===== src/rtl/nanomamba_pkg.sv =====
// Shared types and constants for the NanoMamba keyword-spotting decision stage.
package nanomamba_pkg;

  localparam int unsigned CLS_W     = 4;
  localparam int unsigned CONF_W    = 8;
  localparam int unsigned VOTE_W    = 4;
  localparam int unsigned CNT_W     = 4;
  localparam int unsigned N_CLASSES = 12;

  localparam logic [CLS_W-1:0] SILENCE_CLASS = CLS_W'(0);
  localparam logic [CLS_W-1:0] UNKNOWN_CLASS = CLS_W'(1);

  typedef struct packed {
    logic             qual;
    logic [CLS_W-1:0] cls;
  } hist_entry_t;

  typedef enum logic [1:0] {
    S_ARMED = 2'd0,
    S_EVAL  = 2'd1,
    S_COOL  = 2'd2
  } state_t;

endpackage


===== src/rtl/nanomamba_kws_decision_if.sv =====
// Classifier-result, host-interrupt and detection signals of the decision stage.
interface nanomamba_kws_decision_if;
  import nanomamba_pkg::*;

  logic                  cfg_enable;
  logic                  cls_valid;
  logic [CLS_W-1:0]      cls_index;
  logic [CONF_W-1:0]     cls_conf;
  logic                  irq_ack;
  logic                  det_valid;
  logic [CLS_W-1:0]      det_class;
  logic [VOTE_W-1:0]     det_votes;
  logic                  irq;
  logic                  overrun;
  logic [1:0]            state_o;

  modport master (
    output cfg_enable, cls_valid, cls_index, cls_conf, irq_ack,
    input  det_valid, det_class, det_votes, irq, overrun, state_o
  );

  modport slave (
    input  cfg_enable, cls_valid, cls_index, cls_conf, irq_ack,
    output det_valid, det_class, det_votes, irq, overrun, state_o
  );

endinterface


===== src/rtl/nanomamba_vote_counter.sv =====
// Counts qualified history entries whose class matches the key class.
module nanomamba_vote_counter
  import nanomamba_pkg::*;
#(
  parameter int unsigned DEPTH = 4
) (
  input  hist_entry_t [DEPTH-1:0] hist,
  input  logic [CLS_W-1:0]        key,
  output logic [VOTE_W-1:0]       votes_c
);

  always_comb begin
    votes_c = '0;
    for (int i = 0; i < int'(DEPTH); i++) begin
      if (hist[i].qual && (hist[i].cls == key)) begin
        votes_c = votes_c + VOTE_W'(1);
      end
    end
  end

endmodule


===== src/rtl/nanomamba_kws_decision.sv =====
// Keyword decision: history of classifier results, majority vote, debounced
// detection with interrupt, overrun flag and post-detection cooldown.
module nanomamba_kws_decision
  import nanomamba_pkg::*;
#(
  parameter int unsigned HIST_DEPTH  = 4,
  parameter int unsigned VOTE_MIN    = 3,
  parameter int          CONF_THRESH = 32,
  parameter int unsigned COOLDOWN    = 4
) (
  input logic                       clk,
  input logic                       rst_n,
  nanomamba_kws_decision_if.slave   bus
);

  localparam logic signed [CONF_W-1:0] CONF_THRESH_S = CONF_W'(CONF_THRESH);
  localparam logic [CLS_W-1:0]         N_CLASSES_L   = CLS_W'(N_CLASSES);
  localparam logic [VOTE_W-1:0]        VOTE_MIN_L    = VOTE_W'(VOTE_MIN);
  localparam logic [CNT_W-1:0]         COOLDOWN_L    = CNT_W'(COOLDOWN);

  state_t                       state_q;
  hist_entry_t [HIST_DEPTH-1:0] hist_q;
  logic [CNT_W-1:0]             cooldown_q;
  logic                         det_valid_q;
  logic [CLS_W-1:0]             det_class_q;
  logic [VOTE_W-1:0]            det_votes_q;
  logic                         irq_q;
  logic                         overrun_q;

  logic                         qual_c;
  hist_entry_t                  new_entry_c;
  logic [VOTE_W-1:0]            votes_c;

  // Entry qualifies on confidence and on being a real, in-range keyword class.
  assign qual_c = ($signed(bus.cls_conf) >= CONF_THRESH_S) &&
                  (bus.cls_index != SILENCE_CLASS) &&
                  (bus.cls_index != UNKNOWN_CLASS) &&
                  (bus.cls_index < N_CLASSES_L);

  assign new_entry_c.qual = qual_c;
  assign new_entry_c.cls  = bus.cls_index;

  nanomamba_vote_counter #(
    .DEPTH (HIST_DEPTH)
  ) u_vote (
    .hist    (hist_q),
    .key     (hist_q[0].cls),
    .votes_c (votes_c)
  );

  always_ff @(posedge clk or negedge rst_n) begin
    if (!rst_n) begin
      state_q     <= S_ARMED;
      hist_q      <= '0;
      cooldown_q  <= '0;
      det_valid_q <= 1'b0;
      det_class_q <= '0;
      det_votes_q <= '0;
      irq_q       <= 1'b0;
      overrun_q   <= 1'b0;
    end else begin
      det_valid_q <= 1'b0;
      // Acknowledge first so a same-cycle set below takes priority.
      if (bus.irq_ack) begin
        irq_q     <= 1'b0;
        overrun_q <= 1'b0;
      end
      if (!bus.cfg_enable) begin
        state_q    <= S_ARMED;
        hist_q     <= '0;
        cooldown_q <= '0;
      end else begin
        case (state_q)
          S_ARMED: begin
            if (bus.cls_valid) begin
              hist_q  <= {hist_q[HIST_DEPTH-2:0], new_entry_c};
              state_q <= S_EVAL;
            end
          end
          S_EVAL: begin
            if (bus.cls_valid) begin
              overrun_q <= 1'b1;
            end
            if (hist_q[0].qual && (votes_c >= VOTE_MIN_L)) begin
              det_valid_q <= 1'b1;
              det_class_q <= hist_q[0].cls;
              det_votes_q <= votes_c;
              irq_q       <= 1'b1;
              hist_q      <= '0;
              cooldown_q  <= COOLDOWN_L;
              state_q     <= (COOLDOWN > 0) ? S_COOL : S_ARMED;
            end else begin
              state_q <= S_ARMED;
            end
          end
          S_COOL: begin
            // Results during cooldown are consumed without entering history.
            if (bus.cls_valid) begin
              if (cooldown_q <= CNT_W'(1)) begin
                cooldown_q <= '0;
                state_q    <= S_ARMED;
              end else begin
                cooldown_q <= cooldown_q - CNT_W'(1);
              end
            end
          end
          default: state_q <= S_ARMED;
        endcase
      end
    end
  end

  assign bus.det_valid = det_valid_q;
  assign bus.det_class = det_class_q;
  assign bus.det_votes = det_votes_q;
  assign bus.irq       = irq_q;
  assign bus.overrun   = overrun_q;
  assign bus.state_o   = state_q;

endmodule


===== src/flat_wrapper.sv =====
// flat-port wrapper written by rule: the top's interface ports become plain ports
module nanomamba_kws_decision_flat import nanomamba_pkg::*;
#(
  parameter int unsigned HIST_DEPTH  = 4,
  parameter int unsigned VOTE_MIN    = 3,
  parameter int          CONF_THRESH = 32,
  parameter int unsigned COOLDOWN    = 4
)
  (clk, rst_n, bus_cfg_enable, bus_cls_valid, bus_cls_index, bus_cls_conf, bus_irq_ack, bus_det_valid, bus_det_class, bus_det_votes, bus_irq, bus_overrun, bus_state_o);
  nanomamba_kws_decision_if bus_i ();
  input logic clk;
  input logic rst_n;
  input wire logic [$bits(bus_i.cfg_enable)-1:0] bus_cfg_enable;
  input wire logic [$bits(bus_i.cls_valid)-1:0] bus_cls_valid;
  input wire logic [$bits(bus_i.cls_index)-1:0] bus_cls_index;
  input wire logic [$bits(bus_i.cls_conf)-1:0] bus_cls_conf;
  input wire logic [$bits(bus_i.irq_ack)-1:0] bus_irq_ack;
  output wire logic [$bits(bus_i.det_valid)-1:0] bus_det_valid;
  output wire logic [$bits(bus_i.det_class)-1:0] bus_det_class;
  output wire logic [$bits(bus_i.det_votes)-1:0] bus_det_votes;
  output wire logic [$bits(bus_i.irq)-1:0] bus_irq;
  output wire logic [$bits(bus_i.overrun)-1:0] bus_overrun;
  output wire logic [$bits(bus_i.state_o)-1:0] bus_state_o;
  assign bus_i.cfg_enable = bus_cfg_enable;
  assign bus_i.cls_valid = bus_cls_valid;
  assign bus_i.cls_index = bus_cls_index;
  assign bus_i.cls_conf = bus_cls_conf;
  assign bus_i.irq_ack = bus_irq_ack;
  assign bus_det_valid = bus_i.det_valid;
  assign bus_det_class = bus_i.det_class;
  assign bus_det_votes = bus_i.det_votes;
  assign bus_irq = bus_i.irq;
  assign bus_overrun = bus_i.overrun;
  assign bus_state_o = bus_i.state_o;
  nanomamba_kws_decision #(.HIST_DEPTH(HIST_DEPTH), .VOTE_MIN(VOTE_MIN), .CONF_THRESH(CONF_THRESH), .COOLDOWN(COOLDOWN)) u_core (.clk(clk), .rst_n(rst_n), .bus(bus_i));
endmodule

===== config.mk =====
export PLATFORM = asap7
export DESIGN_NAME = nanomamba_kws_decision_flat
export DESIGN_NICKNAME = d
export VERILOG_FILES = /design/src/rtl/nanomamba_pkg.sv /design/src/rtl/nanomamba_kws_decision_if.sv /design/src/rtl/nanomamba_vote_counter.sv /design/src/rtl/nanomamba_kws_decision.sv /design/src/flat_wrapper.sv
export SDC_FILE = /design/constraint.sdc
export NUM_CORES = 1
export LEC_CHECK = 0
export ABC_CLOCK_PERIOD_IN_PS = 360
export BUFFER_PORTS_ARGS = -buffer_cell BUFx4_ASAP7_75t_R
export CORE_UTILIZATION = 45
export CORNER = TC
export DETAILED_ROUTE_END_ITERATION = 6
export PLACE_DENSITY = 0.65
export SLEW_MARGIN = 20
export SYNTH_ARGS = -nofsm -noshare
export SYNTH_HDL_FRONTEND = slang
export SYNTH_SLANG_ARGS = --single-unit

===== constraint.sdc =====
# times in ps, capacitances in fF
create_clock -name clk -period 360 [get_ports clk]
set_input_delay 0 -clock clk [delete_from_list [all_inputs] [get_ports clk]]
set_output_delay 0 -clock clk [all_outputs]
set_load 1 [all_outputs]

# ---- Word level (Yosys, flattened, before mapping)
# Index checks and enable logic that the tools add are counted.
dict set report op_classes {
  reduce_logical 13
  muxes 30
  n_addsub 4
  magnitude_cmp 4
  eq_ne 12
}
# cell count
set ops {}
lappend ops {{2-to-1 mux 20 bit} 3}
lappend ops {{one-hot mux 20 bit (2 select lines)} 1}
lappend ops {{2-to-1 mux 4 bit} 7}
lappend ops {{adder 4 x 1 -> 4 bit (second input constant)} 3}
lappend ops {{== test 4 bit} 3}
lappend ops {{2-to-1 mux 1 bit} 12}
lappend ops {{AND reduction 3 bit} 4}
lappend ops {{2-to-1 mux 2 bit} 5}
lappend ops {{greater-or-equal comparator 8 x 7 -> 1 bit (second input constant)} 1}
lappend ops {{one-hot mux 4 bit (2 select lines)} 1}
lappend ops {{logical AND 1 bit} 7}
lappend ops {{inequality test 3 x 1 -> 1 bit (second input constant)} 2}
lappend ops {{inequality test 3 x 2 -> 1 bit (second input constant)} 2}
lappend ops {{inequality test 3 bit (second input constant)} 2}
lappend ops {{one-hot mux 2 bit (3 select lines)} 1}
lappend ops {{greater-or-equal comparator 4 x 2 -> 1 bit (second input constant)} 1}
lappend ops {{less-or-equal comparator 4 x 1 -> 1 bit (second input constant)} 1}
lappend ops {{less-than comparator 4 bit (second input constant)} 1}
lappend ops {{inequality test 4 x 1 -> 1 bit (second input constant)} 1}
lappend ops {{nonzero test 4 bit} 1}
lappend ops {{subtractor 4 x 1 -> 4 bit (second input constant)} 1}
lappend ops {{== test 2 x 1 -> 1 bit (second input constant)} 1}
lappend ops {{== test 2 bit (second input constant)} 1}
lappend ops {{logical NOT 2 bit} 1}
dict set report word_totals {
  reg_bits 37
  elab_cells 78
  out_inout_bits 13
  in_bits 17
}

# ---- Longest topological paths before layout
# Gate-level depths: netlist (run 1).
dict set report depth {
  word_depth 12
  mapped_depth 8
  depth_no_buf 6
}

# ---- Cells and area by module
# A second synthesis (run 1) with hierarchy kept.
dict set report hier_totals {
  hier_cells 197
  hier_area_um2 29.320
}
# mod area_each_um2 instances cells_per_inst seq_area_each_um2
set by_module_without_submodules {}
lappend by_module_without_submodules {nanomamba_kws_decision 25.165 1 162 14.026}
lappend by_module_without_submodules {nanomamba_vote_counter 4.155 1 35 0.000}

# ---- Least setup slack after synthesis (run 1)
# No wires, ideal clock.
dict set report synth_timing {
  path_type {reg2reg}
  startpoint {register u_core.hist_q[1] (netlist bit)}
  endpoint {register u_core.hist_q[0] (netlist bit)}
  path_stages_with_launch 9
  n_path_buf 2
  required_ps 351.9
  setup_slack_ps 13.0
  arrival_ps 338.9
  synth_period_minus_slack_ps 347.0
  setup_time_ps 8.1
  cell_sequence {DFFASRHQNx1 BUFx6f XOR2x1 OR5x1 OR4x1 OA221x2 NOR2x2 BUFx12f OAI22x1}
}
dict set report synth_between {
  elab_chain_len 11
  elab_cells_between_ends 15
  classes_between {2 x add/sub; 1 x order compare; 4 x eq/ne; 3 x mux; 5 x reduce/logical}
}
# item line_no
set synth_rtl {}
lappend synth_rtl {{start: declaration} nanomamba_kws_decision.sv:22} ;# hist_entry_t [HIST_DEPTH-1:0] hist_q;
lappend synth_rtl {{start signal: assignment} nanomamba_kws_decision.sv:76} ;# hist_q <= {hist_q[HIST_DEPTH-2:0], new_entry_c};
lappend synth_rtl {{== test 4 bit} nanomamba_vote_counter.sv:15} ;# if (hist[i].qual && (hist[i].cls == key)) begin
lappend synth_rtl {{logical AND 1 bit} nanomamba_vote_counter.sv:15}
lappend synth_rtl {{2-to-1 mux 4 bit} nanomamba_vote_counter.sv:15}
lappend synth_rtl {{adder 4 x 1 -> 4 bit} nanomamba_vote_counter.sv:16} ;# votes_c = votes_c + VOTE_W'(1);
lappend synth_rtl {{2-to-1 mux 4 bit} nanomamba_vote_counter.sv:15}
lappend synth_rtl {{adder 4 x 1 -> 4 bit} nanomamba_vote_counter.sv:16}
lappend synth_rtl {{2-to-1 mux 4 bit *} nanomamba_vote_counter.sv:15}
lappend synth_rtl {{greater-or-equal comparator 4 x 2 -> 1 bit *} nanomamba_kws_decision.sv:84} ;# if (hist_q[0].qual && (votes_c >= VOTE_MIN_L)) begin
lappend synth_rtl {{logical AND 1 bit *} nanomamba_kws_decision.sv:84}
lappend synth_rtl {{inequality test 3 x 2 -> 1 bit (no source line) *} --}
lappend synth_rtl {{AND reduction 3 bit (no source line) *} --}
# Every way passes the cells marked *; elsewhere a longest branch is shown, timed or not.
# A chain may end at the register's enable or synchronous reset.

# ---- Worst setup path after layout (run 1)
dict set report layout_timing {
  startpoint {register u_core.hist_q[16] (netlist bit)}
  endpoint {register u_core.cooldown_q[0]}
}
dict set report layout_between {
  elab_chain_len 7
}
# item line_no
set layout_rtl {}
lappend layout_rtl {{== test 4 bit} nanomamba_vote_counter.sv:15}
lappend layout_rtl {{logical AND 1 bit} nanomamba_vote_counter.sv:15}
lappend layout_rtl {{2-to-1 mux 4 bit} nanomamba_vote_counter.sv:15}
lappend layout_rtl {{greater-or-equal comparator 4 x 2 -> 1 bit} nanomamba_kws_decision.sv:84}
lappend layout_rtl {{logical AND 1 bit} nanomamba_kws_decision.sv:84}
lappend layout_rtl {{inequality test 3 x 2 -> 1 bit (no source line)} --}
lappend layout_rtl {{AND reduction 3 bit (no source line)} --}
lappend layout_rtl {{end signal: assignment} nanomamba_kws_decision.sv:103} ;# cooldown_q <= cooldown_q - CNT_W'(1);
lappend layout_rtl {{end: declaration} nanomamba_kws_decision.sv:23} ;# logic [CNT_W-1:0] cooldown_q;
# Every way passes these cells.

==> results of run 1 <==
report_power, final:
group	switching (mW)	internal, mW	total [mW]
Sequential	0.00442	0.0776	0.0820
Combinational	0.0221	0.0191	0.0412
Clock	0.0374	0.0288	0.0662
registers in the layout (all words and copies together), names as in the netlist:
register              cells
u_core.hist_q            20
u_core.cooldown_q         4
u_core.bus.irq            1
u_core.bus.overrun        1
u_core.bus.det_class      4
u_core.bus.det_votes      3
u_core.bus.det_valid      1
u_core.bus.state_o        2
layout by cell type, fill, tap and decap left out, types with 2 or more instances in the layout:
cell type and n:
OR5x1 2, INVx1 29, OA21x2 5, OAI22x1 20, AO21x1 3, OAI21x1 6
BUFx3 9, NOR2x1 3, TIEHIx1 36, AND3x1 6, AO221x1 2, OR4x1 2
AND2x2 4, NAND2x1 6, XOR2x1 2, BUFx4 23, OR3x1 10, AO32x1 2
OR2x2 6, AOI21x1 3, XOR2x2 7, BUFx2 25, DFFASRHQNx1 36
cell families (layout without fill, tap and decap cells):
| kind of cell | Yosys count | in the layout | synth area share (%) |
|---|---|---|---|
| buffers and inverters | 40 | 89 | 8.99 |
| other | 2 | 37 | 0.314 |
| xor gates and xnor gates | 9 | 9 | 5.28 |
| and+or+nand+nor | 42 | 42 | 14.1 |
| DFF | 36 | 36 | 48.9 |
| AOI/OAI and AO/OA | 46 | 46 | 22.4 |
timing repair:
| action | CTS | global route |
|---|---|---|
| endpoints found under the setup margin | 0 | 0 |
| hold buffers | 18 | 0 |
| hold endpoints to repair | 44 | 0 |
worst max-delay path by stage:
stage	start	endpoint	slack (ps)	cells past startpoint
CTS	u_core.hist_q[16]	u_core.cooldown_q[1]	19	6
finish	u_core.hist_q[16]	u_core.cooldown_q[0]	20	6
detailed placement	u_core.hist_q[2]	u_core.cooldown_q[0]	22	6
floorplan	u_core.hist_q[1]	u_core.hist_q[0]	13	8
global route	u_core.hist_q[16]	u_core.cooldown_q[1]	11	6
global placement	u_core.hist_q[2]	u_core.cooldown_q[0]	23	6
metal layers:
layer | vias to the layer above | part of all wire [%] | global-route usage (%)
M1 | 719 | - | -
M4 | 18 | 7.3 | 2.19
M6 | 0 | 0 | 0
M2 | 1048 | 40 | 14.2
M7 | - | 0 | 0
M3 | 70 | 50 | 13.3
M5 | 0 | 3.0 | 2.15
layout make-up:
type                    instances  area (µm²)  area share [%]
clock buffers                   8       0.685            1.95
inverters                      30        1.33            3.77
multi-input cells              97        11.6            33.1
flip-flops and latches         36        13.6            38.8
well taps                      56        1.63            4.65
tie cells                      37        1.62            4.60
repair buffers                 51        4.59            13.1
critical path: stages, from the launching register on:
cell,delay [ps]
DFFASRHQNx1,76
XOR2x1,33
OR5x1,56
OR4x1,46
OA221x2,52
OR4x2,48
OAI21x1,9
==> impl_metrics.py, run 1 <==
metrics = {
    "worst_hold_path": {
        "hold_path_class": "in -> reg",
        "holdPathEnd": "u_core.hist_q[0]",
        "hp-start": "bus_cls_index[0]",
        "hold_path_depth": 5,
    },
    "route": {
        "m2_length_um": 185,
        "wire_per_inst_um": 1.48,
        "via_per_inst": 5.89,
        "dr.pass1.iters": 2,
        "m4RoutedLength_um": 34,
        "ant_nets": 0,
        "routed_wl_um": 465,
        "vias": 1855,
        "drtIter0Drc": 67,
        "dr_wl_m3_um": 231,
        "drc_errors": 0,
    },
    "critical_path": {
        "r2r_slack_ps": 20,
        "reg2reg_depth": 6,
        "rr_startpoint": "u_core.hist_q[16]",
        "arrival_ps": 372,
        "cp_max_fo": 5,
        "endpoint_kind": "flop",
        "worstSetupPathType": "reg -> reg",
        "r2r-end": "u_core.cooldown_q[0]",
        "critPathLaunchType": "flop",
        "crit_required_ps": 392,
    },
    "yosys": {
        "synth_commonest_cells": "DFFASRHQNx1 (36), INVx1 (29), OAI22x1 (20)",
        "synth_top_area_cell": "DFFASRHQNx1",
        "syn_area_um2": 27.9,
        "ys.flop_type": "DFFASRHQNx1",
        "ys_ff_latch": 36,
        "yosysMostFrequentCell": "DFFASRHQNx1",
        "yosys-top-cells-area": "DFFASRHQNx1 (49%), OAI22x1 (10%), INVx1 (4.5%), XOR2x2 (4.0%), OR3x1 (3.1%)",
        "synth_seq_area_share_pct": 48.9,
        "yosys.area.top_type_share_pct": 48.9,
        "ys.warnings.count": 1,
        "yosysUniqueCellTypes": 34,
        "syn_area_per_cell_um2": 0.159,
        "async_flop_share_pct": 100,
        "synthCells": 175,
    },
    "cts": {
        "clk_path_buf_depth": 2,
        "cts_tree": "built",
        "cts-buffers-inserted": 5,
        "h-tree-depth": 2,
        "clk_latency_ps": 52,
        "clkSinkCount": 36,
        "cts.clk_slew.worst_paths_ps": 33,
        "cts_root_buf": "BUFx2",
        "ctsResizeCount": 0,
        "cts_setup_buffers": 0,
    },
    "final_layout": {
        "drive_above_1_share_pct": 34.0,
        "final_cells": 315,
        "final_core_util_pct": 59.4,
        "num_antenna_cells": 0,
        "num-fill-cells": 345,
        "syn_to_final_growth_pct": 26.0,
        "design_area_um2": 35.2,
        "nets": 275,
    },
    "die": {
        "ioPinCount": 30,
        "die_h_um": 9.87,
        "coreArea_um2": 59.2,
        "row_count": 28,
        "die_area_um2": 97.5,
        "die_w_um": 9.87,
        "start_util_pct": 47.1,
    },
    "sta": {
        "fin_hold_ws_ps": 1.24,
        "hold_violations": 0,
        "fmax_mhz": 2940,
        "fin_ws_ps": 19.8,
        "drv_slew": 0,
        "rsz0062_at_grt": "no",
        "finalSetupViolCount": 0,
        "skew_ps": 4.99,
        "fin_crit_sh_pct": 94.5,
        "period_needed_ps": 340,
        "max_slew.worst_pin.slew_ps": 167,
        "slew_headroom_pct": 47.9,
        "fin_setup_tns_ps": 0,
    },
    "placement": {
        "gp_congestion": 0.493,
        "post-place-ws_ps": 21.9,
        "place_hpwl_um": 341,
        "dpl_cell_area_um2": 33.2,
        "dp_cells": 289,
        "portBuffers": 23,
    },
    "grt": {
        "grt_pass1_vias": 1830,
        "overflow": 0,
        "grt_max_degree": 37,
        "track_usage_pct": 6.53,
        "grt_first_pass_wirelength_um": 823,
    },
    "power": {
        "p_leak_nw": 24.4,
        "ir_drop_v": 0.00182,
        "p_per_area_nw_per_um2": 5390,
        "finalPower_mw": 0.189,
    },
    "outcome": {
        "outcome": "finished clean",
    },
    "run": {
        "maxCapViolCount": 0,
    },
}
Note: power is estimated with default switching activity, not from simulation.
==> run 2: changes to the inputs <==
- GPL_TIMING_DRIVEN: unset -> 0
- TNS_END_PERCENT: unset -> 20
==> run 2 against run 1 <==
Compared with the run above:
- clock power is essentially flat
- largest cell class unchanged
- sequential power about the same
- non-clock buffer count rose by 2
- largest power group unchanged
- hold slack improved by 3.2 ps
==> impl_metrics.py, run 2 (synthesis gave the netlist of run 1 again) <==
metrics = {
    "critical_path": {
        "endpoint_kind": "flop",
        "critPathMaxStageDelay_ps": 64,
        "arrival_ps": 389,
        "crit_required_ps": 394,
        "r2r_slack_ps": 5,
        "critPathLaunchType": "flop",
        "critPathSlowestCell": "DFFASRHQNx1",
        "cp_max_fo": 7,
        "cp_cell_sequence": "BUFx4f, XOR2x1, OR5x1, OR4x1, OA221x2, NOR2x1, AO32x1",
        "worstSetupPathType": "reg -> reg",
    },
    "cts": {
        "cts.clk_slew.worst_paths_ps": 33,
        "ctsResizeCount": 0,
        "clk_latency_ps": 51,
        "h-tree-depth": 2,
        "cts_tree": "built",
        "clk_path_buf_depth": 2,
        "clkSinkCount": 36,
        "cts_root_buf": "BUFx2",
        "cts-buffers-inserted": 5,
    },
    "final_layout": {
        "nets": 277,
        "top_register": "u_core.hist_q",
        "regArea_um2": 13.6,
        "num_antenna_cells": 0,
        "largest_reg_flops": 20,
        "syn_to_final_growth_pct": 27.5,
        "mostFrequentLayoutCells": "DFFASRHQNx1 (36), TIEHIx1 (36), BUFx2 (30), INVx1 (29), BUFx4 (22)",
        "drive_above_1_share_pct": 34.2,
        "final_core_util_pct": 60.1,
        "num-fill-cells": 346,
        "multi_input_area_um2": 11.6,
    },
    "route": {
        "drc_errors": 0,
        "via_per_inst": 5.90,
        "ant_nets": 0,
        "wire_per_inst_um": 1.48,
        "drtIter0Drc": 32,
        "vias": 1864,
        "dr.pass1.iters": 2,
        "routed_wl_um": 467,
    },
    "sta": {
        "rsz0062_at_grt": "yes",
        "slew_headroom_pct": 50.6,
        "skew_ps": 4.65,
        "finalSetupViolCount": 0,
        "fin_crit_sh_pct": 98.6,
        "drv_slew": 0,
        "fmax_mhz": 2820,
        "fin_ws_ps": 5.08,
        "hold_violations": 0,
        "period_needed_ps": 355,
        "max_slew.worst_pin.slew_ps": 158,
    },
    "die": {
        "row_count": 28,
        "die_area_um2": 97.5,
        "start_util_pct": 47.1,
        "die_w_um": 9.87,
        "ioPinCount": 30,
        "die_h_um": 9.87,
        "coreArea_um2": 59.2,
    },
    "grt": {
        "grt_pass1_vias": 1805,
        "grt_first_pass_wirelength_um": 803,
        "track_usage_pct": 6.32,
        "grt_max_degree": 37,
        "overflow": 0,
    },
    "placement": {
        "post-place-ws_ps": -10.8,
        "gp_congestion": 0.503,
        "place_hpwl_um": 344,
        "portBuffers": 22,
    },
    "power": {
        "p_leak_nw": 25.1,
        "p_per_area_nw_per_um2": 5390,
        "ir_drop_v": 0.00178,
    },
    "outcome": {
        "outcome": "finished clean",
    },
    "run": {
        "maxCapViolCount": 0,
    },
    "worst_hold_path": {
        "hold_path_class": "in -> reg",
    },
}
[run 2: where the power goes]
group	leakage (nW)	switching, mW	internal, mW	total (mW)
registers	5.46	0.00409	0.0776	0.0817
clock network	0.716	0.0374	0.0285	0.0659
logic	18.9	0.0231	0.0209	0.0440
total	25.1	0.0646	0.127	0.192
[run 2: worst max-delay path, delay by kind of cell, from the launching register on]
kind | cells | cell delay (ps)
AO/OA/AOI/OAI | 2 | 81
XOR/XNOR | 1 | 27
buffers and inverters | 1 | 29
flip-flops | 1 | 64
AND/OR/NAND/NOR | 3 | 133
[run 2: what timing repair did]
action                                 CTS  global route
hold buffers                            18             1
cloned                                   0             0
setup buffers                            2             0
pin swaps                                1             1
endpoints found under the hold margin   44             1
setup endpoints to repair               10             5
[run 2: per-layer routing]
metal	global-route usage [%]	wire, µm	vias up
M7	0	0	-
M6	0	0	0
M5	1.98	13	0
M4	1.94	31	18
M3	13.1	236	77
M2	13.8	186	1047
M1	-	-	722
[run 2: area by class of cell]
cell class	count	area share, %
Buffer	10	3.32
Inverter	30	3.73
Timing Repair Buffer	43	10.9
Tap cell	56	4.59
Tie cell	37	4.55
Multi-Input combinational cell	97	32.8
Sequential cell	36	38.4
Clock buffer	7	1.80
[run 2: worst paths after layout]
check / start / to / cells after the start
min in group asynchronous: rst_n / u_core.bus.irq / 3
worst min-delay path: bus_cls_index[1] / u_core.hist_q[1] / 5
max in group asynchronous: rst_n / u_core.cooldown_q[2] / 3
worst max-delay path: u_core.hist_q[2] / u_core.cooldown_q[1] / 7
worst max register to register: u_core.hist_q[2] / u_core.cooldown_q[1] / 7
worst min register to register: u_core.hist_q[19] / u_core.hist_q[19] / 1
[run 2: through the flow]
step	total power [mW]	area [µm²]	instances	TNS, ps	hold WS (ps)
3_3_place_gp	0.124	33.3	288	-88.8	19.7
3_5_place_dp	0.124	33.3	288	-102	19.8
2_1_floorplan	0.113	29.4	210	0	-21.2
6_report	0.192	35.6	316	0	4.47
5_1_grt	0.198	35.6	316	-7.92	2.42
4_1_cts	0.192	35.5	315	0	0.976
